### config.mk
export PLATFORM = asap7
export DESIGN_NAME = reaction_fsm
export DESIGN_NICKNAME = d
export VERILOG_FILES = /design/src/rtl/reaction_pkg.sv /design/src/rtl/reaction_fsm_ms_tick_gen.sv /design/src/rtl/reaction_fsm.sv
export SDC_FILE = /design/constraint.sdc
export NUM_CORES = 1
export LEC_CHECK = 0
export BUFFER_PORTS_ARGS = -buffer_cell BUFx2_ASAP7_75t_R
export CAP_MARGIN = 20
export CORE_MARGIN = 1.5
export CORE_UTILIZATION = 55
export CORNER = BC
export CTS_BUF_LIST = BUFx4_ASAP7_75t_R BUFx8_ASAP7_75t_R
export DETAILED_ROUTE_END_ITERATION = 12
export PLACE_DENSITY = 0.91
export REMOVE_ABC_BUFFERS = 1
export SETUP_SLACK_MARGIN = 15.0
export SLEW_MARGIN = 20
export SYNTH_ARGS = -nofsm -noshare
export SYNTH_HDL_FRONTEND = slang
export SYNTH_SLANG_ARGS = --single-unit
### constraint.sdc
# times in ps, capacitances in fF
create_clock -name Clk -period 220 [get_ports Clk]
set_input_delay 44 -clock Clk [delete_from_list [all_inputs] [get_ports Clk]]
set_output_delay 44 -clock Clk [all_outputs]
set_load 2 [all_outputs]
### src/rtl/reaction_pkg.sv
// Shared constants for the reaction-timer control stage: state codes,
// wait-time width and default timing parameters.
package reaction_pkg;

    localparam logic [2:0] ST_IDLE  = 3'd0;
    localparam logic [2:0] ST_WAIT  = 3'd1;
    localparam logic [2:0] ST_GO    = 3'd2;
    localparam logic [2:0] ST_DONE  = 3'd3;
    localparam logic [2:0] ST_FALSE = 3'd4;

    localparam int WAIT_W           = 13;
    localparam int DEF_TICK_DIV     = 50000;
    localparam int DEF_MAX_REACT_MS = 9999;

endpackage

### src/rtl/reaction_fsm_ms_tick_gen.sv
// Millisecond prescaler: counts 0..TICK_DIV-1 while enabled and pulses Tick
// on the last count. Clr restarts the count so each state begins a fresh ms.
module ms_tick_gen
    import reaction_pkg::*;
#(
    parameter int TICK_DIV = DEF_TICK_DIV
) (
    input  logic Clk,
    input  logic Rst,
    input  logic En,
    input  logic Clr,
    output logic Tick
);

    localparam int CW = $clog2(TICK_DIV);
    localparam logic [CW-1:0] LAST = CW'(TICK_DIV - 1);

    logic [CW-1:0] cnt_q, cnt_d;

    always_comb begin
        cnt_d = cnt_q;
        if (Clr || !En || (cnt_q == LAST)) begin
            cnt_d = '0;
        end else begin
            cnt_d = cnt_q + 1'b1;
        end
    end

    always_ff @(posedge Clk) begin
        if (Rst) begin
            cnt_q <= '0;
        end else begin
            cnt_q <= cnt_d;
        end
    end

    assign Tick = En && (cnt_q == LAST);

endmodule

### src/rtl/reaction_fsm.sv
// Reaction-timer control FSM: random wait, GO LED, reaction measurement.
// Define REACTION_BEST_EN to add the BestTime (best non-timeout result) output.
module reaction_fsm
    import reaction_pkg::*;
#(
    parameter int TICK_DIV     = DEF_TICK_DIV,
    parameter int MAX_REACT_MS = DEF_MAX_REACT_MS,
    parameter int RT_W         = 14
) (
    input  logic              Clk,
    input  logic              Rst,
    input  logic              Start,
    input  logic              Stop,
    input  logic [WAIT_W-1:0] RandomValue,
    output logic              Led,
    output logic [RT_W-1:0]   ReactTime,
    output logic              Valid,
    output logic              FalseStart,
    output logic              Timeout,
`ifdef REACTION_BEST_EN
    output logic [RT_W-1:0]   BestTime,
`endif
    output logic [2:0]        State
);

    localparam logic [RT_W-1:0] MAX_C  = RT_W'(MAX_REACT_MS);
    localparam logic [RT_W-1:0] MAX_M1 = RT_W'(MAX_REACT_MS - 1);

    logic [2:0]        state_q, state_d;
    logic [WAIT_W-1:0] wait_q, wait_d;
    logic [RT_W-1:0]   react_q, react_d;
    logic [RT_W-1:0]   rt_q, rt_d;
    logic              to_q, to_d;
    logic              tick;
    logic              tick_en;
    logic              tick_clr;

    assign tick_en  = (state_q == ST_WAIT) || (state_q == ST_GO);
    assign tick_clr = (state_d != state_q);

    ms_tick_gen #(.TICK_DIV(TICK_DIV)) u_tick (
        .Clk  (Clk),
        .Rst  (Rst),
        .En   (tick_en),
        .Clr  (tick_clr),
        .Tick (tick)
    );

    always_comb begin
        state_d = state_q;
        wait_d  = wait_q;
        react_d = react_q;
        rt_d    = rt_q;
        to_d    = to_q;
        case (state_q)
            ST_IDLE, ST_DONE, ST_FALSE: begin
                if (Start) begin
                    state_d = ST_WAIT;
                    wait_d  = (RandomValue == '0) ? WAIT_W'(1) : RandomValue;
                    to_d    = 1'b0;
                end
            end
            ST_WAIT: begin
                if (Stop) begin
                    state_d = ST_FALSE;
                end else if (tick) begin
                    if (wait_q == WAIT_W'(1)) begin
                        state_d = ST_GO;
                        react_d = '0;
                    end else begin
                        wait_d = wait_q - 1'b1;
                    end
                end
            end
            ST_GO: begin
                // Stop takes priority over a coincident ceiling tick
                if (Stop) begin
                    state_d = ST_DONE;
                    rt_d    = react_q;
                    to_d    = 1'b0;
                end else if (tick) begin
                    if (react_q == MAX_M1) begin
                        state_d = ST_DONE;
                        rt_d    = MAX_C;
                        to_d    = 1'b1;
                    end else begin
                        react_d = react_q + 1'b1;
                    end
                end
            end
            default: state_d = ST_IDLE;
        endcase
    end

    always_ff @(posedge Clk) begin
        if (Rst) begin
            state_q <= ST_IDLE;
            wait_q  <= '0;
            react_q <= '0;
            rt_q    <= '0;
            to_q    <= 1'b0;
        end else begin
            state_q <= state_d;
            wait_q  <= wait_d;
            react_q <= react_d;
            rt_q    <= rt_d;
            to_q    <= to_d;
        end
    end

`ifdef REACTION_BEST_EN
    logic [RT_W-1:0] best_q, best_d;

    always_comb begin
        best_d = best_q;
        if ((state_q == ST_GO) && Stop && (react_q < best_q)) begin
            best_d = react_q;
        end
    end

    always_ff @(posedge Clk) begin
        if (Rst) begin
            best_q <= '1;
        end else begin
            best_q <= best_d;
        end
    end

    assign BestTime = best_q;
`endif

    assign Led        = (state_q == ST_GO);
    assign Valid      = (state_q == ST_DONE);
    assign FalseStart = (state_q == ST_FALSE);
    assign Timeout    = to_q;
    assign ReactTime  = rt_q;
    assign State      = state_q;

endmodule

==> results of run 1 <==
[worst max-delay path, delay by kind of cell (launching register included)]
family                 cells  cell delay (ps)
AND/OR/NAND/NOR            4              130
buffers and inverters      1               24
AO/OA/AOI/OAI              2               31
flip-flops                 1               40
[repair_timing]
| action | CTS | global route |
|---|---|---|
| hold buffers | 0 | 0 |
| setup buffers | 14 | 12 |
| cloned | 4 | 0 |
| gates resized for setup | 19 | 21 |
| pin swaps | 26 | 23 |
| setup endpoints to repair | 50 | 62 |
[report_power, final]
group          internal [W]  switching (W)
clock network      0.000150       0.000169
registers          0.000434      0.0000105
logic             0.0000898      0.0000962
[final cells by class]
cell class | count | area, um^2
Clock buffer | 11 | 1.27
Clock inverter | 5 | 0.408
Fill cell | 328 | 23.5
Inverter | 58 | 2.60
Multi-Input combinational cell | 243 | 26.4
Sequential cell | 61 | 17.8
Tap cell | 68 | 1.98
Timing Repair Buffer | 125 | 11.3
[Yosys cell counts (3+ instances only)]
cell	instances	area, um^2
NOR2x1	9	0.787
DFFHQNx1	61	17.8
AO32x1	14	1.63
OA211x2	7	0.816
AND2x2	24	2.10
OR4x1	12	1.22
OR2x2	5	0.437
AOI21x1	15	1.75
AND4x1	7	0.714
AND3x1	25	2.19
OR5x1	12	1.40
INVx1	58	2.54
NAND2x1	17	1.49
AOI211x1	3	0.525
AO221x1	9	1.31
OA21x2	10	1.02
XOR2x2	6	0.962
AO21x1	23	2.01
OR3x1	16	1.40
OAI21x1	17	1.98
BUFx2	21	1.53
[registers in the layout, indices dropped and copies added (netlist names)]
name / cells
u_tick.cnt_q: 16
ReactTime: 14
react_q: 14
wait_q: 13
State: 3
Timeout: 1
[cells by family after synthesis]
family	after synthesis
and+or+nand+nor	129
buffers and inverters	80
DFF	61
AOI/OAI and AO/OA	106
xor gates and xnor gates	8
[per-layer routing]
layer	part of all wire [%]	track usage (%)	vias up	wire length, um
M1	-	-	1596	-
M2	32	19.1	2279	395
M3	51	17.6	429	634
M4	14	3.36	50	171
M5	3.0	2.18	0	37
M6	0	0	0	0
M7	0	0	-	0
[worst paths after layout]
kind,endpoint,slack (ps),cells past startpoint,startpoint
worst max register to register,react_q[9],-18,7,u_tick.cnt_q[0]
worst max-delay path,react_q[9],-18,7,u_tick.cnt_q[0]
worst min register to register,ReactTime[10],48,2,ReactTime[10]
worst min-delay path,react_q[1],15,2,Rst
[metrics by stage]
step                      area [um^2]  setup WS (ps)  hold slack, ps  utilization (%)
after floorplan                  46.0          -67.3            38.7                -
after global placement           55.9          -10.2            47.3             65.6
after detailed placement         55.9          -15.2            47.5             65.6
after CTS                        59.9          -10.2            13.7             70.3
after global routing             61.8          -22.5            13.7             72.5
final                            61.8          -18.4            15.3             72.5
==> impl_metrics.csv, run 1 <==
group,metric,value,unit
outcome,status,"finished with violations",
outcome,violations,"setup timing",
sta,slew_violations,0,
place,placed_cells,525,
sta,hold_viol,0,
sta,period_needed,238,ps
drt,detail-route-antenna-nets,0,
floorplan,ioPinCount,38,
power_and_ir_drop,p_leak,44.0,nW
synth,synth_compound_area_share,25.8,%
drt,via_per_inst,7.63,
cts,htree_levels,3,
global_routing,grt_max_degree,29,
synth,synthCells,384,
floorplan,die_h,12.3,um
flow_run,maxCapViolCount,0,
final_layout,mostFrequentLayoutCells,"BUFx3 (73), DFFHQNx1 (60), INVx1 (54)",
worst_setup_path,cp-end-kind,"flop",
sta,finalSetupViolations,39,
worst_setup_path,crit_chain,"OR5x1 -> OR4x1 -> OA21x2 -> OR4x1 -> BUFx2 -> OR4x1 -> AOI21x1",
drt,dr.pass1.iters,4,
drt,wl_per_cell,2.17,um
min_path,hold_class,"input pin to flop",
synth,ys_types,30,
synth,synth_comb_area_leader,"compound AO/OA/AOI/OAI gates",
final_layout,final_cells,571,
sta,max_freq,4.19,GHz
cts,cts_buffers,9,
sta,rsz0062_at_grt,"true",
worst_setup_path,cp_common_cell,"OR4x1",
synth,synth-seq-area-share,37.3,%
synth,synth_ff_type,"DFFHQNx1",
cts,root_buffer,"BUFx4",
final_layout,drive_gt1_share,41.6,%
synth,synth_area_per_cell,0.124,um^2
power_and_ir_drop,ir_drop,5.86,mV
drt,dr_total_vias,4354,
worst_setup_path,arrival,273,ps
synth,yosysWarningCount,1,
sta,max_slew_margin,80.4,%
drt,drc,0,
place,hpwl,736,um
cts,clk_latency,46,ps
cts,path_clk_slew,17,ps
power_and_ir_drop,power,0.000950,W
synth,synth-simple-area-share,25.3,%
synth,netlist_area,47.7,um^2
floorplan,start_util,55.9,%
sta,fin_setup_tns,-310,ps
synth,synth_fa_ha_area_share,0,%
global_routing,grt-ovfl-total,0,
sta,max_slew.worst_pin.slew,62.7,ps
floorplan,dieArea,152,um^2
global_routing,grt_pass1_vias,3850,
worst_setup_path,path_max_fanout,5,
place,numPortBuffers,37,
cts,clock_path_buffers,2,
floorplan,die_x,12.3,um
synth,synth_xor_area_share,2.69,%
drt,wl,1.24,mm
worst_setup_path,start_kind,"flop",
power_and_ir_drop,power_density,15400,nW/um^2
global_routing,grt_pass1_wl,1.75,mm
sta,finalWorstSetupSlack,-18.4,ps
sta,skew,2.72,ps
floorplan,design.core.area,85.3,um^2
cts,cts_tree,"built",
final_layout,layout_commonest_cell,"BUFx3",
worst_setup_path,slowest_stage,"DFFHQNx1",
global_routing,track_usage,8.71,%
worst_setup_path,worstSetupPathType,"flop to flop",
place,place_congestion,0.548,
final_layout,diodes,0,
synth,synthArstFlopShare,0,%
worst_setup_path,crit_path_max_incr_delay,40,ps
cts,cts.sinks,61,
synth,ys_ff_latch,61,
sta,period_share,108,%
final_layout,syn_to_final_growth,29.6,%
final_layout,nNetsFinal,515,
worst_setup_path,cp.required,254,ps
floorplan,num_rows,34,
drt,drt-initial-drc-count,130,
Power figures use the tool's default switching activity.
==> run 2, diff against run 1 <==
Settings changed: CORE_UTILIZATION 55 to 53, CTS_BUF_LIST BUFx4_ASAP7_75t_R BUFx8_ASAP7_75t_R to BUFx16f_ASAP7_75t_R, PLACE_DENSITY 0.91 to 0.88.
==> impl_metrics.csv, run 2 (synthesis results as in run 1) <==
group,metric,value,unit
sta,finalWorstSetupSlack,-14.6,ps
cts,path_clk_slew,8,ps
worst_setup_path,cp-end-kind,"flop",
final_layout,n_fill_cell,350,
outcome,status,"finished with violations",
worst_setup_path,path_max_fanout,4,
sta,fin_setup_tns,-231,ps
drt,dr.pass1.iters,4,
final_layout,regArea,17.8,um^2
power_and_ir_drop,ir_drop,7.08,mV
final_layout,mostFrequentLayoutCells,"BUFx3 (64), DFFHQNx1 (60), INVx1 (56)",
place,hpwl,729,um
power_and_ir_drop,power_density,19300,nW/um^2
sta,max_slew.worst_pin.slew,65.9,ps
power_and_ir_drop,power_frac_seq,37.1,%
sta,skew,3.42,ps
min_path,hold_path_end,"wait_q[8]",
global_routing,grt_pass1_vias,3797,
outcome,violations,"setup timing",
sta,max_slew_margin,79.4,%
worst_setup_path,arrival,265,ps
worst_setup_path,crit_path_max_incr_delay,38,ps
cts,root_buffer,"BUFx16f",
sta,slew_violations,0,
min_path,min_from,"RandomValue[8]",
final_layout,largest_reg_flops,16,
drt,drc,0,
cts,clock_path_buffers,2,
power_and_ir_drop,switching_share,25.2,%
worst_setup_path,cp.required,250,ps
min_path,hold_class,"input pin to flop",
cts,htree_levels,3,
worst_setup_path,worstSetupPathType,"flop to flop",
floorplan,start_util,54.9,%
cts,cts_tree,"built",
floorplan,ioPinCount,38,
drt,detail-route-antenna-nets,0,
sta,max_freq,4.26,GHz
final_layout,syn_to_final_growth,32.0,%
sta,finalSetupViolations,35,
cts,clk_latency,37,ps
min_path,whs_path_depth,3,
place,place_congestion,0.513,
final_layout,layout_commonest_cell,"BUFx3",
drt,via_per_inst,7.32,
final_layout,regMostFlops,"u_tick.cnt_q",
global_routing,grt_pass1_wl,1.79,mm
power_and_ir_drop,intPower,0.000908,W
sta,period_share,107,%
worst_setup_path,start_kind,"flop",
worst_setup_path,crit_chain,"OR5x1 -> OR4x1 -> BUFx3 -> OR3x1 -> AOI22x1 -> BUFx6f -> BUFx6f -> NAND2x1 -> OA211x2",
cts,cts_buffers,9,
global_routing,grt_max_degree,29,
global_routing,track_usage,8.94,%
worst_setup_path,r2r_end,"wait_q[0]",
drt,drt-initial-drc-count,119,
sta,period_needed,235,ps
floorplan,design.core.area,86.8,um^2
drt,dr_total_vias,4138,
final_layout,drive_gt1_share,39.6,%
drt,wl,1.16,mm
floorplan,die_x,12.5,um
floorplan,num_rows,34,
place,numPortBuffers,37,
drt,wl_per_cell,2.05,um
worst_setup_path,reg2reg_depth,9,
power_and_ir_drop,comb_power_share,14.7,%
power_and_ir_drop,clockPowerShare,48.2,%
worst_setup_path,path_buf_inv,3,
sta,holdWs,29.1,ps
worst_setup_path,cp_common_cell,"BUFx6f",
sta,rsz0062_at_grt,"true",
final_layout,diodes,0,
worst_setup_path,cpLargestDelayFamily,"simple AND/OR/NAND/NOR gates",
place,place_ws,-19.9,ps
global_routing,grt-ovfl-total,0,
cts,hold_buffers,0,
worst_setup_path,slowest_stage,"OR5x1",
sta,hold_viol,0,
flow_run,maxCapViolCount,0,
final_layout,nNetsFinal,509,
power_and_ir_drop,power_switching,0.000306,W
worst_setup_path,r2r-start,"u_tick.cnt_q[2]",
floorplan,dieArea,156,um^2
power_and_ir_drop,p_leak,45.6,nW
worst_setup_path,r2r_slack,-15,ps
floorplan,die_h,12.5,um
final_layout,multi_input_area,26.3,um^2
cts,cts.sinks,61,
[run 2: changes by cell type in the layout (fill, tap and decap cells not counted), moves of 2 or more]
cell / previous run / this run
AND2x2: 18 / 16
AND2x4: 6 / 8
BUFx16f: 0 / 9
BUFx3: 73 / 64
BUFx4: 9 / 0
BUFx4f: 0 / 2
BUFx8: 2 / 0
INVx1: 54 / 56
INVx2: 5 / 8
INVx4: 4 / 0
NAND2x1: 13 / 16
NAND2x2: 4 / 1
[run 2: worst max-delay path by stage]
stage                          startpoint     endpoint  slack, ps  depth (start not counted)
after global routing      u_tick.cnt_q[2]    wait_q[0]        -18                          9
after floorplan                  State[1]    wait_q[4]        -67                          6
after global placement         react_q[2]  react_q[13]        -16                          6
after detailed placement       react_q[2]  react_q[13]        -20                          6
final                     u_tick.cnt_q[2]    wait_q[0]        -15                          9
after CTS                 u_tick.cnt_q[0]   react_q[3]        -12                          7
[run 2: repair_timing]
| action | in CTS | in global routing |
|---|---|---|
| setup buffers | 14 | 8 |
| pin swaps | 25 | 37 |
| endpoints found under the setup margin | 61 | 61 |
| gates resized for setup | 16 | 14 |
| cloned | 3 | 1 |
[run 2: routing by layer]
metal | share of wire (%) | routed length [um] | global-route usage [%] | up-vias
M5 | 2.8 | 33 | 2.14 | 0
M3 | 52 | 601 | 19.1 | 311
M7 | 0 | 0 | 0 | -
M1 | - | - | - | 1584
M6 | 0 | 0 | 0 | 0
M2 | 33 | 386 | 18.9 | 2205
M4 | 12 | 136 | 3.05 | 38
[run 2: worst reg2reg max path, stage delays in order, from the launching register on]
cell,delay (ps)
DFFHQNx1,37
OR5x1,38
OR4x1,31
BUFx3,18
OR3x1,22
AOI22x1,20
BUFx6f,21
BUFx6f,12
NAND2x1,5
OA211x2,26
[run 2: power groups by stage]
| stage | logic, W | clock network, W | registers [W] |
|---|---|---|---|
| floorplan | 0.000101 | 0 | 0.000461 |
| finish | 0.000179 | 0.000584 | 0.000450 |
| global placement | 0.000151 | 0 | 0.000459 |
| detailed placement | 0.000153 | 0 | 0.000460 |
| CTS | 0.000169 | 0.000583 | 0.000450 |
| global route | 0.000184 | 0.000597 | 0.000450 |
[run 2: through the flow]
step                      power, W  util [%]  std cells  cell area, um^2
after floorplan           0.000562         -        362             46.0
after global placement    0.000610      64.5        523             56.0
after detailed placement  0.000613      64.5        523             56.0
after CTS                  0.00120      70.9        556             61.5
after global routing       0.00123      72.5        565             62.9
final                      0.00121      72.5        565             62.9
[run 2: final cells by class]
class                           instances  area share [%]
Multi-Input combinational cell        243            41.7
Clock buffer                            9            4.59
Inverter                               58            4.10
Tap cell                               68            3.15
Clock inverter                          7           0.649
Timing Repair Buffer                  119            17.5
Sequential cell                        61            28.3
==> run 3, diff against run 2 <==
Settings changed: CORE_UTILIZATION 53 to 54, PLACE_DENSITY 0.88 to 0.89, SYNTH_HIERARCHICAL set to 1, SYNTH_MINIMUM_KEEP_SIZE set to 0.
==> impl_metrics.csv, run 3 <==
group,metric,value,unit
final_layout,mostFrequentLayoutCells,"BUFx3 (88), DFFHQNx1 (61), INVx1 (46)",
power_and_ir_drop,power,0.00129,W
cts,hold_buffers,0,
global_routing,grt_max_degree,26,
final_layout,multi_input_area,31.8,um^2
synth,synth_comb_area_leader,"simple AND/OR/NAND/NOR gates",
power_and_ir_drop,power_density,18300,nW/um^2
worst_setup_path,slowest_stage,"DFFHQNx1",
drt,wl,1.39,mm
worst_setup_path,cp.required,245,ps
cts,root_buffer,"BUFx16f",
worst_setup_path,arrival,335,ps
worst_setup_path,cp-end-kind,"flop",
synth,synth_area_leaders,"DFFHQNx1 (33%), AOI221x1 (4.9%), OAI21x1 (4.1%)",
synth,ys_ff_latch,61,
floorplan,design.core.area,97.1,um^2
global_routing,grt_pass1_wl,2.21,mm
final_layout,largest_reg_flops,16,
cts,cts.sinks,61,
power_and_ir_drop,ir_drop,7.70,mV
cts,clock_path_buffers,2,
synth,ys_types,37,
synth,synth_common_cells,"DFFHQNx1 (61), INVx1 (47), AO21x1 (23)",
final_layout,diodes,0,
synth,synthArstFlopShare,0,%
sta,rsz0062_at_grt,"true",
synth,synth_xor_area_share,0.881,%
drt,wl_m3,717,um
final_layout,regMostFlops,"u_tick/cnt_q",
synth,synthCells,427,
synth,yosysWarningCount,33,
worst_setup_path,r2r_slack,-90,ps
drt,wl_per_cell,2.23,um
power_and_ir_drop,p_leak,49.3,nW
cts,clk_latency,38,ps
sta,max_slew.worst_pin.slew,63.6,ps
final_layout,final_cells,623,
cts,cts_buffers,9,
floorplan,dieArea,170,um^2
synth,synth_ff_type,"DFFHQNx1",
drt,wl_m2,459,um
synth,yosysMostFrequentCell,"DFFHQNx1",
outcome,violations,"setup timing",
sta,hold_viol,0,
floorplan,die_h,13.1,um
global_routing,grt-ovfl-total,0,
sta,max_slew_margin,80.1,%
sta,finalSetupViolations,60,
sta,max_freq,3.23,GHz
drt,dr.pass1.iters,3,
sta,period_needed,310,ps
min_path,whs_path_depth,3,
drt,via_per_inst,7.77,
sta,slew_violations,0,
synth,synth-simple-area-share,29.1,%
final_layout,drive_gt1_share,40.3,%
worst_setup_path,r2r_end,"u_tick/cnt_q[14]",
sta,finalWorstSetupSlack,-89.9,ps
place,place_congestion,0.563,
sta,fin_setup_tns,-4014,ps
min_path,hold_class,"input pin to flop",
global_routing,grt_pass1_vias,4498,
synth,netlist_area,54.6,um^2
worst_setup_path,critical_path.startpoint,"u_tick/cnt_q[5]",
worst_setup_path,path_max_fanout,8,
floorplan,num_rows,36,
min_path,hold_path_end,"wait_q[2]",
floorplan,die_x,13.1,um
place,hpwl,889,um
outcome,status,"finished with violations",
min_path,min_from,"RandomValue[2]",
drt,m4_wirelength,170,um
place,numPortBuffers,37,
global_routing,track_usage,10.0,%
worst_setup_path,worstSetupPathType,"flop to flop",
cts,htree_levels,3,
flow_run,maxCapViolCount,0,
worst_setup_path,r2r-start,"u_tick/cnt_q[5]",
worst_setup_path,cp_common_cell,"OR5x1",
place,placed_cells,590,
final_layout,n_fill_cell,422,
floorplan,start_util,56.2,%
cts,cts_tree,"built",
synth,synth-seq-area-share,32.6,%
drt,drt-initial-drc-count,113,
drt,drc,0,
synth,synth_fa_ha_area_share,0,%
floorplan,ioPinCount,38,
final_layout,final_util,72.8,%
worst_setup_path,start_kind,"flop",
worst_setup_path,reg2reg_depth,12,
sta,skew,4.65,ps
final_layout,nNetsFinal,563,
synth,synth_area_per_cell,0.128,um^2
final_layout,regArea,17.8,um^2
cts,path_clk_slew,9,ps
synth,synth_compound_area_share,27.4,%
worst_setup_path,crit_path_max_incr_delay,41,ps
synth,synth_top_area_share,32.6,%
synth,synth.largest_area_cell,"DFFHQNx1",
drt,dr_total_vias,4838,
final_layout,layout_commonest_cell,"BUFx3",
worst_setup_path,crit_chain,"NAND3x1 -> OR5x1 -> OR5x1 -> NOR2x1 -> AND5x1 -> AOI211x1 -> OR5x1 -> OA21x2 -> INVx1 -> AND3x1 -> OA21x2 -> OA211x2",
sta,period_share,141,%
final_layout,syn_to_final_growth,29.5,%
drt,detail-route-antenna-nets,0,
place,place_ws,-98.6,ps
## run 3: cell types whose count changed after synthesis, moves of 5 or more
cell	previous run	this run
AND2x2	24	19
AND3x1	25	19
AND4x1	7	17
AND5x1	0	7
AO221x1	9	3
AOI21x1	15	3
AOI221x1	2	13
BUFx3	0	9
BUFx6f	1	6
INVx1	58	47
NOR2x1	9	21
OAI22x1	2	14
OR4x1	12	19
## run 3: cell families (layout without fill, tap and decap cells)
logic type / Yosys count / in the layout
flops: 61 / 61
compound gates: 114 / 115
xor+xnor: 3 / 3
buf+inv: 86 / 209
simple gates: 163 / 163
## run 3: worst max-delay path, delay by kind of cell, from the launching register on
family / cells / cell delay, ps
DFF: 1 / 41
buffers and inverters: 1 / 6
and+or+nand+nor: 7 / 170
AOI/OAI and AO/OA: 4 / 79
## run 3: how the worst max path moves through the flow
stage                                   to  cells after the start  slack (ps)
after global placement    u_tick/cnt_q[11]                     12         -95
final                     u_tick/cnt_q[14]                     12         -90
after global routing      u_tick/cnt_q[14]                     12         -97
after floorplan           u_tick/cnt_q[13]                     13        -125
after CTS                 u_tick/cnt_q[10]                     13         -83
after detailed placement  u_tick/cnt_q[15]                     12         -99
## run 3: what timing repair did
action,4_1_cts,5_1_grt
cloned,1,0
endpoints found under the setup margin,62,62
gates resized for setup,24,8
pin swaps,54,12
setup buffers,12,4
## run 3: metal layers
| layer | track usage (%) | vias to the layer above | part of all wire [%] |
|---|---|---|---|
| M1 | - | 1818 | - |
| M2 | 20.9 | 2587 | 33 |
| M3 | 21.5 | 383 | 52 |
| M4 | 3.46 | 48 | 12 |
| M5 | 2.51 | 2 | 2.8 |
| M6 | 0 | 0 | 0.14 |
| M7 | 0 | - | 0 |
## run 3: power by group
group	total, W	internal, W	switching (W)
combinational	0.000217	0.000102	0.000114
clock	0.000628	0.000419	0.000209
sequential	0.000446	0.000439	0.00000774
## run 3: area by class of cell
type                       count  area share, %
clock buffer                  10           4.54
multi-input combinational    281           45.0
tap                           72           2.97
sequential                    61           25.2
inverter                      50           3.22
clock inverter                 6          0.495
timing repair buffer         143           18.6
## run 3: through the flow
| step | cell area, um^2 | hold slack (ps) |
|---|---|---|
| finish | 70.7 | 29.9 |
| global route | 70.7 | 28.6 |
| CTS | 70.0 | 29.6 |
| detailed placement | 64.2 | 39.2 |
| global placement | 64.2 | 38.8 |
| floorplan | 51.3 | 37.5 |
